==> src/rtl/div_unit.sv <==
// Iterative RV32M DIV/DIVU/REM/REMU, one restoring step per cycle; done at T+XLEN+1 (T+1 for /0 and overflow).
// Holds the pipeline via combinational stall from start until the DONE cycle; Flush aborts from any state.
module div_unit #(
  parameter int XLEN  = 32,
  parameter int CNT_W = $clog2(XLEN) + 1
) (
  input  logic            CLK,
  input  logic            RST,
  input  logic            start,
  input  logic            Flush,
  input  logic [1:0]      op,
  input  logic [XLEN-1:0] rs1,
  input  logic [XLEN-1:0] rs2,
  output logic            stall,
  output logic            busy,
  output logic            done,
  output logic [XLEN-1:0] result
);

  typedef enum logic [1:0] {S_IDLE, S_CALC, S_DONE} state_t;

  state_t state_q, state_d;

  logic [XLEN-1:0]  rem_q, quo_q, dvs_q;
  logic [CNT_W-1:0] cnt_q;
  logic             neg_q_q, neg_r_q, is_rem_q;

  logic            accept, is_signed, a_neg, b_neg, div_zero, ovf, special;
  logic [XLEN-1:0] a_abs, b_abs, spec_res;

  assign accept    = (state_q == S_IDLE) && start && !Flush;
  assign is_signed = ~op[0];
  assign a_neg     = is_signed & rs1[XLEN-1];
  assign b_neg     = is_signed & rs2[XLEN-1];
  assign a_abs     = a_neg ? -rs1 : rs1;
  assign b_abs     = b_neg ? -rs2 : rs2;
  assign div_zero  = (rs2 == '0);
  assign ovf       = is_signed && (rs1 == {1'b1, {(XLEN-1){1'b0}}}) && (rs2 == '1);
  assign special   = div_zero || ovf;
  assign spec_res  = div_zero ? (op[1] ? rs1 : '1) : (op[1] ? '0 : rs1);

  // Shifted partial remainder needs one extra bit before the trial subtract.
  logic [XLEN:0]   rem_sh;
  logic            ge, last;
  logic [XLEN-1:0] sub, rem_nx, quo_nx, q_fix, r_fix;

  assign rem_sh = {rem_q, quo_q[XLEN-1]};
  assign ge     = rem_sh >= {1'b0, dvs_q};
  assign sub    = rem_sh[XLEN-1:0] - dvs_q;
  assign rem_nx = ge ? sub : rem_sh[XLEN-1:0];
  assign quo_nx = {quo_q[XLEN-2:0], ge};
  assign last   = (cnt_q == CNT_W'(1));
  assign q_fix  = neg_q_q ? -quo_nx : quo_nx;
  assign r_fix  = neg_r_q ? -rem_nx : rem_nx;

  always_ff @(posedge CLK) begin
    if (RST) state_q <= S_IDLE;
    else     state_q <= state_d;
  end

  always_comb begin
    state_d = state_q;
    stall   = 1'b0;
    busy    = 1'b0;
    done    = 1'b0;
    case (state_q)
      S_IDLE: begin
        stall = start;
        if (accept) state_d = special ? S_DONE : S_CALC;
      end
      S_CALC: begin
        stall = 1'b1;
        busy  = 1'b1;
        if (last) state_d = S_DONE;
      end
      S_DONE: begin
        done    = 1'b1;
        state_d = S_IDLE;
      end
      default: state_d = S_IDLE;
    endcase
    if (Flush) state_d = S_IDLE;
    if (RST)   stall   = 1'b0;
  end

  always_ff @(posedge CLK) begin
    if (RST) begin
      rem_q    <= '0;
      quo_q    <= '0;
      dvs_q    <= '0;
      cnt_q    <= '0;
      neg_q_q  <= 1'b0;
      neg_r_q  <= 1'b0;
      is_rem_q <= 1'b0;
      result   <= '0;
    end else if (!Flush) begin
      if (accept) begin
        rem_q    <= '0;
        quo_q    <= a_abs;
        dvs_q    <= b_abs;
        neg_q_q  <= a_neg ^ b_neg;
        neg_r_q  <= a_neg;
        is_rem_q <= op[1];
        cnt_q    <= special ? '0 : CNT_W'(XLEN);
        if (special) result <= spec_res;
      end else if (state_q == S_CALC) begin
        rem_q <= rem_nx;
        quo_q <= quo_nx;
        cnt_q <= cnt_q - CNT_W'(1);
        if (last) result <= is_rem_q ? r_fix : q_fix;
      end
    end
  end

endmodule

==> config.mk <==
export PLATFORM = asap7
export DESIGN_NAME = div_unit
export DESIGN_NICKNAME = d
export VERILOG_FILES = /design/src/rtl/div_unit.sv
export SDC_FILE = /design/constraint.sdc
export NUM_CORES = 1
export LEC_CHECK = 0
export BUFFER_PORTS_ARGS = -buffer_cell BUFx2_ASAP7_75t_R
export CAP_MARGIN = 20
export CORE_AREA = 1 1 26.2 26.4
export CORNER = TC
export DETAILED_ROUTE_END_ITERATION = 10
export DIE_AREA = 0 0 27.2 27.4
export HOLD_SLACK_MARGIN = 15.0
export PLACE_DENSITY_LB_ADDON = 0.25
export SYNTH_ARGS = -nofsm -noshare
export SYNTH_HDL_FRONTEND = slang
export SYNTH_SLANG_ARGS = --single-unit
==> constraint.sdc <==
# times in ps, capacitances in fF
create_clock -name CLK -period 570 [get_ports CLK]
set_clock_uncertainty 15 [all_clocks]
set_input_delay 28.5 -clock CLK [delete_from_list [all_inputs] [get_ports CLK]]
set_output_delay 28.5 -clock CLK [all_outputs]
set_load 1 [all_outputs]
==> implementation parameters, run 1 <==
Parameter                              Value

Layout
  Cell area after layout ... 240 sq um
  Share of post-route cells with drive strength above 1 ... 56.7%
  ANT cells ... 0
  Share of the core filled with cells in the final layout ... 37.9%
  Final cell count without fillers ... 2,197
  Total area of multi-input combinational cells ... 143 sq um
  Final net count ... 2,022
  Filler Cell Count ... 3,103
  Layout-stage area growth over the synthesis result ... 23.3%
  Flip-flop and latch area ... 40.5 sq um

Worst setup path
  Arrival time of data at the critical path endpoint ... 626 ps
  Cells along the critical path ... XNOR2x2, AND2x2, AO32x1, AO221x1, BUFx3, AO21x1, AO221x1, AO32x1, OA211x2, AND4x2, BUFx6f, AO21x1, XOR2x2, AO221x1, OA211x2
  Family of cells with the greatest summed delay on the critical path ... compound AO/OA/AOI/OAI gates
  Worst reg2reg path endpoint ... result[17]
  Buffers and inverters on the worst path ... 2
  Most repeated library cell on the critical path ... AO221x1_ASAP7_75t_R
  Standard cell with the maximum stage delay on the critical path ... DFFHQNx1_ASAP7_75t_R
  Worst reg-to-reg setup slack ... -6 ps
  Kind of launch point of the worst setup path ... flip-flop
  Endpoint kind of the worst setup timing path ... flip-flop
  Logic depth of the worst register-to-register path ... 15
  Worst Path Class, Setup ... flip-flop to flip-flop
  Biggest fanout along the worst timing path ... 7
  Endpoint required time on the critical path ... 620 ps
  Reg-to-reg critical path startpoint ... rem_q[5]
  Largest incremental delay on the critical path ... 63 ps

Flow run
  Number of max-cap violations ... 0

Hold path
  Min-delay worst type ... input port to flip-flop
  Min-Delay Path Depth ... 5
  Startpoint of the worst hold path ... rs1[16]
  Hold Crit Endpoint ... result[16]

Pwr
  Switching portion of total power ... 30.1%
  Power, Total ... 1.19 mW
  Seq pwr share ... 27.4%
  Peak VDD IR ... 0.00208 V
  PD cells ... 4980 mW/mm^2
  Portion of total power attributed to the clock network ... 38.8%
  P_sw ... 0.359 mW
  Leakage power summed over all cells ... 251 nW
  Share of power burned in combinational logic ... 33.7%
  Internal Dissipation ... 0.834 mW

Timing
  Min Clock Period, post-route ... 576 ps
  Final setup fails ... 7
  Final setup margin ... -6.37 ps
  Number of hold violations in the final report ... 0
  Period utilisation layout ... 101%
  Slew Limit Fails ... 0
  Measured slew at the worst slew-check pin ... 255 ps
  WHS ... 18.7 ps
  Worst slew slack as a fraction of its limit ... 20.2%
  Setup repair after global routing missed its margin ... true
  Max Clock Freq ... 1.73 GHz
  Final setup TNS ... -20.3 ps

Drt
  Router iterations before antenna repair ... 4
  Per-cell via count in the routed design ... 7.90
  DR WL/cell ... 2.78 um
  DRC Markers ... 0
  Final routed wirelength across all metal layers ... 6110 um
  Drt first-iter violations ... 387
  Number of nets with antenna violations after detailed routing ... 0
  Vias post-DR ... 17,362

Global routing
  Final global-route overflow total ... 0
  Vias in the first global route ... 15,453
  Largest net degree at the start of global routing ... 65
  Wire length of the first global-routing pass ... 8940 um
  All-Layer GR Usage ... 9.69%

Yosys
  Mean cell area of the mapped netlist ... 0.122 sq um
  Top_reg_cell synth ... DFFHQNx1_ASAP7_75t_R
  Most used standard cell by instance count after synthesis ... AND2x2_ASAP7_75t_R
  Cell area after synthesis ... 194 sq um
  Yosys warning total ... 1
  Proportion of synthesized flip-flops having asynchronous set or reset ... 0%
  Number of synthesized register bits ... 139
  Share of Yosys cell area claimed by the top area cell type ... 20.9%
  Number of nets produced by synthesis ... 1,660
  Number of different library cells in the post-synthesis netlist ... 41
  Cell accounting for the most synthesized area ... DFFHQNx1_ASAP7_75t_R
  Most common library cells after synthesis ... 154 x AND2x2_ASAP7_75t_R, 139 x DFFHQNx1_ASAP7_75t_R, 123 x AO21x1_ASAP7_75t_R, 123 x XNOR2x2_ASAP7_75t_R, 112 x OA21x2_ASAP7_75t_R
  Synthesized instance count ... 1,589
  Sequential area share after synthesis ... 20.9%
  Most area-consuming cells after synthesis ... DFFHQNx1_ASAP7_75t_R 21%, XNOR2x2_ASAP7_75t_R 10%, AND2x2_ASAP7_75t_R 6.9%

Floorplan
  Num rows ... 93
  DIE AREA ... 745 sq um
  Chip height ... 27.4 um
  Initial cell density of the core ... 30.7%
  Die Width ... 27.2 um
  Number of primary I/O pins ... 105
  Placeable core region ... 632 sq um

Clock network
  H-tree depth ... 4
  Clock tree from TritonCTS ... built
  Reg clk slew, reported paths ... 14 ps
  Worst-Skew Late Latency ... 86 ps
  CTS buffer count ... 17
  TritonCTS Sinks ... 139
  Bufs on Longest Clock Path ... 2
  Root Buffer ... BUFx8_ASAP7_75t_R

Placement
  Post-detailed-placement half-perimeter wirelength ... 4600 um
  Placed standard-cell area ... 215 sq um
  Number of placed instances, taps included ... 1,975
  Placer's final routability congestion estimate ... 0.611
  Worst slack at placement ... -10.2 ps
  Number of buffer cells added on primary ports ... 104

Status
  Result of the run ... finished, violations left
  Violated checks ... negative setup slack
==> layer usage <==
layer	wire length, um	share of wire (%)	vias to the layer above	GRT usage, %
M7	0	0	-	0
M3	2980	49	961	19.6
M4	477	7.8	131	2.40
M6	0	0	0	0
M2	2490	41	9758	22.7
M1	-	-	6512	-
M5	164	2.7	0	2.27
==> power groups by stage <==
stage	sequential (mW)	clock [mW]	combinational, mW
floorplan	0.333	0	0.288
detailed placement	0.335	0	0.369
global placement	0.335	0	0.368
global route	0.328	0.476	0.418
finish	0.327	0.463	0.403
CTS	0.327	0.466	0.395
==> logic make-up (layout without fill, tap and decap cells) <==
kind of cell,count (synthesis),count (layout),share of synthesized area [%]
buf+inv,206,581,6.29
xor+xnor,163,163,13.5
fa+ha+maj,41,41,2.81
flops,139,139,20.9
compound gates,505,505,31.2
simple gates,535,535,25.4
==> worst max path at each step <==
stage / startpoint / end / slack (ps) / depth (start not counted)
after floorplan: rem_q[4] / result[31] / 1 / 15
after detailed placement: rem_q[5] / result[17] / -10 / 15
final: rem_q[5] / result[17] / -6 / 15
after global routing: rem_q[5] / result[17] / -15 / 15
after global placement: dvs_q[0] / result[27] / -9 / 15
after CTS: rem_q[5] / result[17] / 0.2 / 15
==> final cells by class <==
cell class	count	share of cell area (%)
well taps	233	2.84
clock inverters	8	0.542
multi-input cells	1244	59.5
flip-flops and latches	139	16.9
clock buffers	24	3.26
inverters	102	1.87
repair buffers	447	15.1
==> worst reg2reg max path, delay by kind of cell (launching register included) <==
kind	cells	stage delay (ps)
simple gates	2	51
compound gates	9	305
flops	1	63
xor+xnor	2	78
buf+inv	2	45
==> registers in the layout (all words and copies together) (netlist names) <==
| signal | flops |
|---|---|
| state_q | 2 |
| rem_q | 32 |
| quo_q | 32 |
| neg_q_q | 1 |
| is_rem_q | 1 |
| result | 32 |
| cnt_q | 6 |
| dvs_q | 32 |
| neg_r_q | 1 |
==> layout by cell type (no fill, tap or decap), drive strengths merged, types with 11 or more instances in the layout <==
cell,n
AND2,154
AND3,63
AND4,42
AND5,24
AO21,123
AO22,19
AO221,19
AO31,11
AO32,18
AOI21,21
BUF,471
DFFHQN,139
INV,108
MAJ,40
NAND2,72
NOR2,46
OA21,112
OA211,61
OA222,30
OAI21,29
OAI22,32
OR2,35
OR3,68
OR4,14
XNOR2,123
XOR2,40
==> timing repair <==
| item | 4_1_cts | 5_1_grt |
|---|---|---|
| endpoints found under the hold margin | 91 | 0 |
| pin swaps | 9 | 38 |
| gates cloned | 0 | 1 |
| setup buffers | 8 | 12 |
| hold buffers | 169 | 0 |
| resized for setup | 2 | 14 |
| setup endpoints to repair | 18 | 20 |
(Power assumes the default switching activity.)
==> run 2: changes to the inputs <==
Settings changed: CORE_AREA 1 1 26.2 26.4 to 1.2 1.2 26.4 26.6, DIE_AREA 0 0 27.2 27.4 to 0 0 27.6 27.8.
==> run 2 against run 1 <==
Net effect: the flow still finishes with violations (negative setup slack); global-route usage decreased by 0.34 points; die area grew 3.0%; maximum frequency is 0.12% higher; largest power group unchanged.
==> implementation parameters, run 2 (synthesized netlist as in run 1, its figures left out) <==
Parameter                              Value

Placement
  Placer's final routability congestion estimate ... 0.586
  Number of buffer cells added on primary ports ... 104
  Number of placed instances, taps included ... 1,979
  Post-detailed-placement half-perimeter wirelength ... 4570 um
  Placed standard-cell area ... 216 sq um

Drt
  M2 Wirelength ... 2460 um
  Routed M3 length ... 3020 um
  Number of nets with antenna violations after detailed routing ... 0
  Final routed wirelength across all metal layers ... 6090 um
  DR WL/cell ... 2.78 um
  Drt first-iter violations ... 376
  Router iterations before antenna repair ... 4
  M4 wire len ... 431 um
  Vias post-DR ... 17,309
  Per-cell via count in the routed design ... 7.91
  DRC Markers ... 0

Floorplan
  Die Width ... 27.6 um
  Initial cell density of the core ... 30.8%
  Placeable core region ... 631 sq um
  Number of primary I/O pins ... 105
  DIE AREA ... 767 sq um
  Num rows ... 93
  Chip height ... 27.8 um

Layout
  Layout-stage area growth over the synthesis result ... 22.4%
  Cell area after layout ... 238 sq um
  Commonest cells after routing, fill and taps aside ... 265 x BUFx2_ASAP7_75t_R, 154 x AND2x2_ASAP7_75t_R, 154 x BUFx3_ASAP7_75t_R, 139 x DFFHQNx1_ASAP7_75t_R, 123 x XNOR2x2_ASAP7_75t_R
  Share of the core filled with cells in the final layout ... 37.7%
  Most common library cell in the layout ignoring fill and taps ... BUFx2_ASAP7_75t_R
  Share of post-route cells with drive strength above 1 ... 56.1%
  Final cell count without fillers ... 2,187
  ANT cells ... 0
  Final net count ... 2,012

Clock network
  Clock tree from TritonCTS ... built
  Reg clk slew, reported paths ... 13 ps
  Root Buffer ... BUFx8_ASAP7_75t_R
  Bufs on Longest Clock Path ... 2
  TritonCTS Sinks ... 139
  CTS buffer count ... 17
  Worst-Skew Late Latency ... 82 ps
  H-tree depth ... 4

Global routing
  Largest net degree at the start of global routing ... 65
  Final global-route overflow total ... 0
  Vias in the first global route ... 15,283
  All-Layer GR Usage ... 9.35%
  Wire length of the first global-routing pass ... 8890 um

Timing
  Final setup fails ... 3
  Period utilisation layout ... 101%
  Min Clock Period, post-route ... 576 ps
  Worst slew slack as a fraction of its limit ... 23.3%
  Number of hold violations in the final report ... 0
  WHS ... 19.4 ps
  Measured slew at the worst slew-check pin ... 245 ps
  Final setup margin ... -5.70 ps
  Slew Limit Fails ... 0
  Setup repair after global routing missed its margin ... true
  Max Clock Freq ... 1.74 GHz

Pwr
  Leakage power summed over all cells ... 249 nW
  Peak VDD IR ... 0.00224 V
  PD cells ... 4870 mW/mm^2

Hold path
  Min-delay worst type ... input port to flip-flop
  Min-Delay Path Depth ... 3

Worst setup path
  Buffers and inverters on the worst path ... 1
  Cells along the critical path ... XNOR2x2, AND2x2, AO32x1, AO221x1, BUFx3, AO21x1, AO221x1, AO32x1, OA211x2, AND5x2, AND5x2, OA221x2, OA211x2, OA21x2
  Arrival time of data at the critical path endpoint ... 633 ps
  Family of cells with the greatest summed delay on the critical path ... compound AO/OA/AOI/OAI gates
  Endpoint kind of the worst setup timing path ... flip-flop
  Logic depth of the worst register-to-register path ... 14
  Largest incremental delay on the critical path ... 60 ps
  Logic depth of the worst setup path including buffers ... 14
  Kind of launch point of the worst setup path ... flip-flop
  Biggest fanout along the worst timing path ... 7
  Worst Path Class, Setup ... flip-flop to flip-flop
  Standard cell with the maximum stage delay on the critical path ... DFFHQNx1_ASAP7_75t_R
  Endpoint required time on the critical path ... 628 ps

Flow run
  Number of max-cap violations ... 0

Status
  Violated checks ... negative setup slack
  Result of the run ... finished, violations left
## run 2: changes by cell type in the layout (fill, tap and decap cells not counted), moves of 3 or more
cell / before / now
BUFx2_ASAP7_75t_R: 273 / 265
BUFx3_ASAP7_75t_R: 158 / 154
INVx3_ASAP7_75t_R: 0 / 4
AO21x1_ASAP7_75t_R: 119 / 122
AO21x2_ASAP7_75t_R: 4 / 1
BUFx10_ASAP7_75t_R: 1 / 4
## run 2: final timing paths
path,slack [ps],end,from
max reg2reg,-6,result[31],rem_q[4]
max,-6,result[31],rem_q[4]
min reg2reg,47,result[0],result[0]
min,19,neg_q_q,RST
## run 2: worst register-to-register path: stages, from the launching register on
cell	delay, ps
DFFHQNx1_ASAP7_75t_R	60
XNOR2x2_ASAP7_75t_R	45
AND2x2_ASAP7_75t_R	22
AO32x1_ASAP7_75t_R	34
AO221x1_ASAP7_75t_R	39
BUFx3_ASAP7_75t_R	24
AO21x1_ASAP7_75t_R	24
AO221x1_ASAP7_75t_R	39
AO32x1_ASAP7_75t_R	40
OA211x2_ASAP7_75t_R	51
AND5x2_ASAP7_75t_R	40
AND5x2_ASAP7_75t_R	31
OA221x2_ASAP7_75t_R	40
OA211x2_ASAP7_75t_R	39
OA21x2_ASAP7_75t_R	26
## run 2: area by class of cell
| cell class | count | area (sq um) |
|---|---|---|
| clock buffer | 24 | 7.30 |
| clock inverter | 8 | 0.948 |
| fill | 3117 | 393 |
| inverter | 102 | 4.51 |
| multi-input combinational | 1244 | 142 |
| sequential | 139 | 40.5 |
| tap | 233 | 6.79 |
| timing repair buffer | 437 | 35.5 |
## run 2: metal layers
| metal | vias to the layer above | GRT usage, % | part of all wire [%] |
|---|---|---|---|
| M1 | 6492 | - | - |
| M2 | 9761 | 21.9 | 40 |
| M3 | 918 | 19.5 | 50 |
| M4 | 138 | 1.52 | 7.1 |
| M5 | 0 | 2.28 | 3.0 |
| M6 | 0 | 0 | 0 |
| M7 | - | 0 | 0 |
## run 2: timing repair
action / 4_1_cts / 5_1_grt
endpoints found under the hold margin: 88 / 0
resized for setup: 2 / 4
pin swaps: 4 / 15
endpoints found under the setup margin: 10 / 21
setup buffers: 5 / 11
hold buffers: 160 / 0
## run 2: through the flow
stage / setup TNS (ps) / power [mW] / setup slack (ps)
after global routing: -142 / 1.18 / -13.4
after floorplan: 0 / 0.621 / 0.972
after global placement: -120 / 0.703 / -15.3
after detailed placement: -190 / 0.704 / -21.0
final: -13.5 / 1.16 / -5.70
after CTS: 0 / 1.15 / 0.590
## run 2: where the power goes
group	switching [mW]	internal (mW)	leakage (nW)
Sequential	0.0162	0.312	30.9
Clock	0.150	0.281	12.4
Combinational	0.184	0.212	206
Total	0.351	0.805	249
==> run 3: changes to the inputs <==
Settings changed: ABC_AREA set to 1, CORE_AREA 1.2 1.2 26.4 26.6 to 1.2 1.2 28.2 28.4, DIE_AREA 0 0 27.6 27.8 to 0 0 29.4 29.6.
==> run 3 against run 2 <==
Net effect: the run now ends clean; first-iteration DRC count is 24% lower; count of clock-buffer cells in the layout is 1 lower; cell count up 25%; worst setup slack better by 16 ps; sequential cell count unchanged; sequential share of layout area is 2.3 points lower; combinational power increased by 9.8%; critical path type unchanged; critical endpoint is now result[15].
==> implementation parameters, run 3 <==
Parameter                              Value

Floorplan
  Initial cell density of the core ... 30.8%
  DIE AREA ... 870 sq um
  Chip height ... 29.6 um
  Die Width ... 29.4 um
  Number of primary I/O pins ... 105
  Num rows ... 100
  Placeable core region ... 728 sq um

Global routing
  Vias in the first global route ... 17,009
  Wire length of the first global-routing pass ... 10,100 um
  Layer carrying the most global-route usage ... M2
  Final global-route overflow total ... 0
  All-Layer GR Usage ... 9.51%
  M3 GRT Util ... 19.5%
  Largest net degree at the start of global routing ... 78
  GR Util M2 ... 22.4%
  M4 routing resource usage after global routing ... 2.41%

Timing
  Final setup fails ... 0
  Worst slew slack as a fraction of its limit ... 20.3%
  Period utilisation layout ... 98.2%
  Min Clock Period, post-route ... 560 ps
  WHS ... 20.4 ps
  Max Clock Freq ... 1.79 GHz
  Measured slew at the worst slew-check pin ... 255 ps
  Number of hold violations in the final report ... 0
  Slew Limit Fails ... 0
  Setup repair after global routing missed its margin ... true

Worst setup path
  Arrival time of data at the critical path endpoint ... 611 ps
  Kind of launch point of the worst setup path ... flip-flop
  Reg-to-reg critical path startpoint ... dvs_q[24]
  Endpoint kind of the worst setup timing path ... flip-flop
  Worst setup path startpoint ... dvs_q[24]
  Endpoint required time on the critical path ... 621 ps
  Worst Path Class, Setup ... flip-flop to flip-flop
  Biggest fanout along the worst timing path ... 5

Yosys
  Share of Yosys cell area claimed by the top area cell type ... 18.1%
  Most used standard cell by instance count after synthesis ... INVx1_ASAP7_75t_R
  Proportion of synthesized flip-flops having asynchronous set or reset ... 0%
  Top_reg_cell synth ... DFFHQNx1_ASAP7_75t_R
  Sequential area share after synthesis ... 18.1%
  Most common library cells after synthesis ... 263 x INVx1_ASAP7_75t_R, 262 x NAND2x1_ASAP7_75t_R, 206 x NOR2x1_ASAP7_75t_R, 189 x AOI21x1_ASAP7_75t_R, 171 x AO21x1_ASAP7_75t_R
  Mean cell area of the mapped netlist ... 0.110 sq um
  Cell area after synthesis ... 224 sq um
  Number of nets produced by synthesis ... 2,118
  Number of different library cells in the post-synthesis netlist ... 39
  Most area-consuming cells after synthesis ... DFFHQNx1_ASAP7_75t_R 18%, NAND2x1_ASAP7_75t_R 10%, AOI21x1_ASAP7_75t_R 9.8%
  Synthesized instance count ... 2,047
  Cell accounting for the most synthesized area ... DFFHQNx1_ASAP7_75t_R
  Yosys warning total ... 1
  Number of synthesized register bits ... 139

Drt
  Routed M3 length ... 3440 um
  Vias post-DR ... 19,333
  DRC Markers ... 0
  Per-cell via count in the routed design ... 7.08
  Drt first-iter violations ... 287
  Number of nets with antenna violations after detailed routing ... 0
  Router iterations before antenna repair ... 5
  M2 Wirelength ... 2830 um
  Final routed wirelength across all metal layers ... 6930 um
  M4 wire len ... 518 um
  DR WL/cell ... 2.54 um

Pwr
  PD cells ... 4370 mW/mm^2
  Peak VDD IR ... 0.00189 V
  Power, Total ... 1.20 mW
  Leakage power summed over all cells ... 280 nW

Layout
  Layout-stage area growth over the synthesis result ... 22.2%
  Final net count ... 2,539
  Total area of multi-input combinational cells ... 165 sq um
  Commonest cells after routing, fill and taps aside ... 308 x BUFx2_ASAP7_75t_R, 257 x NAND2x1_ASAP7_75t_R, 251 x INVx1_ASAP7_75t_R, 201 x NOR2x1_ASAP7_75t_R, 189 x AOI21x1_ASAP7_75t_R
  ANT cells ... 0
  Most common library cell in the layout ignoring fill and taps ... BUFx2_ASAP7_75t_R
  Flip-flop and latch area ... 40.6 sq um
  Share of post-route cells with drive strength above 1 ... 38.3%
  Filler Cell Count ... 3,728

Clock network
  Root Buffer ... BUFx8_ASAP7_75t_R
  H-tree depth ... 4
  Bufs on Longest Clock Path ... 2
  TritonCTS Sinks ... 139
  Worst-Skew Late Latency ... 84 ps
  Clock tree from TritonCTS ... built
  CTS buffer count ... 17
  Reg clk slew, reported paths ... 14 ps

Status
  Result of the run ... finished clean

Flow run
  Number of max-cap violations ... 0

Hold path
  Startpoint of the worst hold path ... rs2[15]
  Min-delay worst type ... input port to flip-flop

Placement
  Placer's final routability congestion estimate ... 0.589
  Number of buffer cells added on primary ports ... 104
  Post-detailed-placement half-perimeter wirelength ... 5510 um
-- run 3: per-layer routing --
metal,up-vias,share of wire (%)
M1,7561,-
M2,10723,41
M3,913,50
M4,132,7.5
M5,4,2.1
M6,0,0.058
M7,-,0
-- run 3: path summary, 6_finish.rpt --
| check | end | slack (ps) | depth (start not counted) |
|---|---|---|---|
| max | result[15] | 10 | 21 |
| max reg2reg | result[15] | 10 | 21 |
| min reg2reg | result[28] | 52 | 3 |
| min | dvs_q[15] | 20 | 6 |
-- run 3: per-stage QoR --
stage	TNS (ps)	cells	instance area [sq um]	setup WS [ps]	util (%)
after global routing	-55.9	2732	274	-10.7	37.7
after detailed placement	-9.26	2421	242	-5.57	33.3
after global placement	-7.34	2421	242	-3.70	33.3
final	0	2732	274	9.98	37.7
after floorplan	0	2047	224	42.3	-
after CTS	0	2660	266	1.40	36.6
-- run 3: area by class of cell --
class                           count  area share (%)
Multi-Input combinational cell   1549            60.3
Sequential cell                   139            14.8
Timing Repair Buffer              491            14.5
Inverter                          270            4.43
Tap cell                          251            2.67
Clock buffer                       23            2.64
Clock inverter                      9           0.580
-- run 3: cells by family (layout without fill, tap and decap cells) --
group                    count (synthesis)  in the layout  synth area share [%]
AND/OR/NAND/NOR                        724            724                  30.1
flip-flops                             139            139                  18.1
adder cells (fa/ha/maj)                 30             30                  1.79
XOR/XNOR                               139            139                  9.95
AO/OA/AOI/OAI                          656            656                  31.5
buffers and inverters                  359            793                  8.56
-- run 3: power by group --
part | internal, mW | total, mW | switching, mW | leakage [nW]
combinational | 0.196 | 0.436 | 0.240 | 236
clock | 0.283 | 0.441 | 0.158 | 12.7
sequential | 0.307 | 0.319 | 0.0116 | 31.0
total | 0.786 | 1.20 | 0.410 | 280
-- run 3: repair_timing --
item | 4_1_cts | 5_1_grt
resized for setup | 3 | 29
endpoints found under the setup margin | 3 | 25
hold buffers | 204 | 0
pin swaps | 0 | 53
cloned | 0 | 2
setup buffers | 3 | 70
endpoints found under the hold margin | 100 | 0
-- run 3: worst max-delay path, cell delays in order, from the launching register on --
cell                  delay [ps]
DFFHQNx2_ASAP7_75t_R          71
XOR2x2_ASAP7_75t_R            47
NOR2x2_ASAP7_75t_R            15
NAND2x2_ASAP7_75t_R           18
NOR2x1_ASAP7_75t_R            19
INVx1_ASAP7_75t_R             14
NOR2x1_ASAP7_75t_R            14
NAND2x1_ASAP7_75t_R           16
NAND2x1_ASAP7_75t_R           13
AOI21x1_ASAP7_75t_R           30
BUFx10_ASAP7_75t_R            34
BUFx6f_ASAP7_75t_R            18
NAND2x2_ASAP7_75t_R            7
NAND2x1_ASAP7_75t_R           16
NOR2x1_ASAP7_75t_R            15
NAND2x1_ASAP7_75t_R           25
NOR3x1_ASAP7_75t_R            30
AOI21x1_ASAP7_75t_R           34
AO21x1_ASAP7_75t_R            30
NOR2x1_ASAP7_75t_R            14
OA21x2_ASAP7_75t_R            29
AOI21x1_ASAP7_75t_R           12
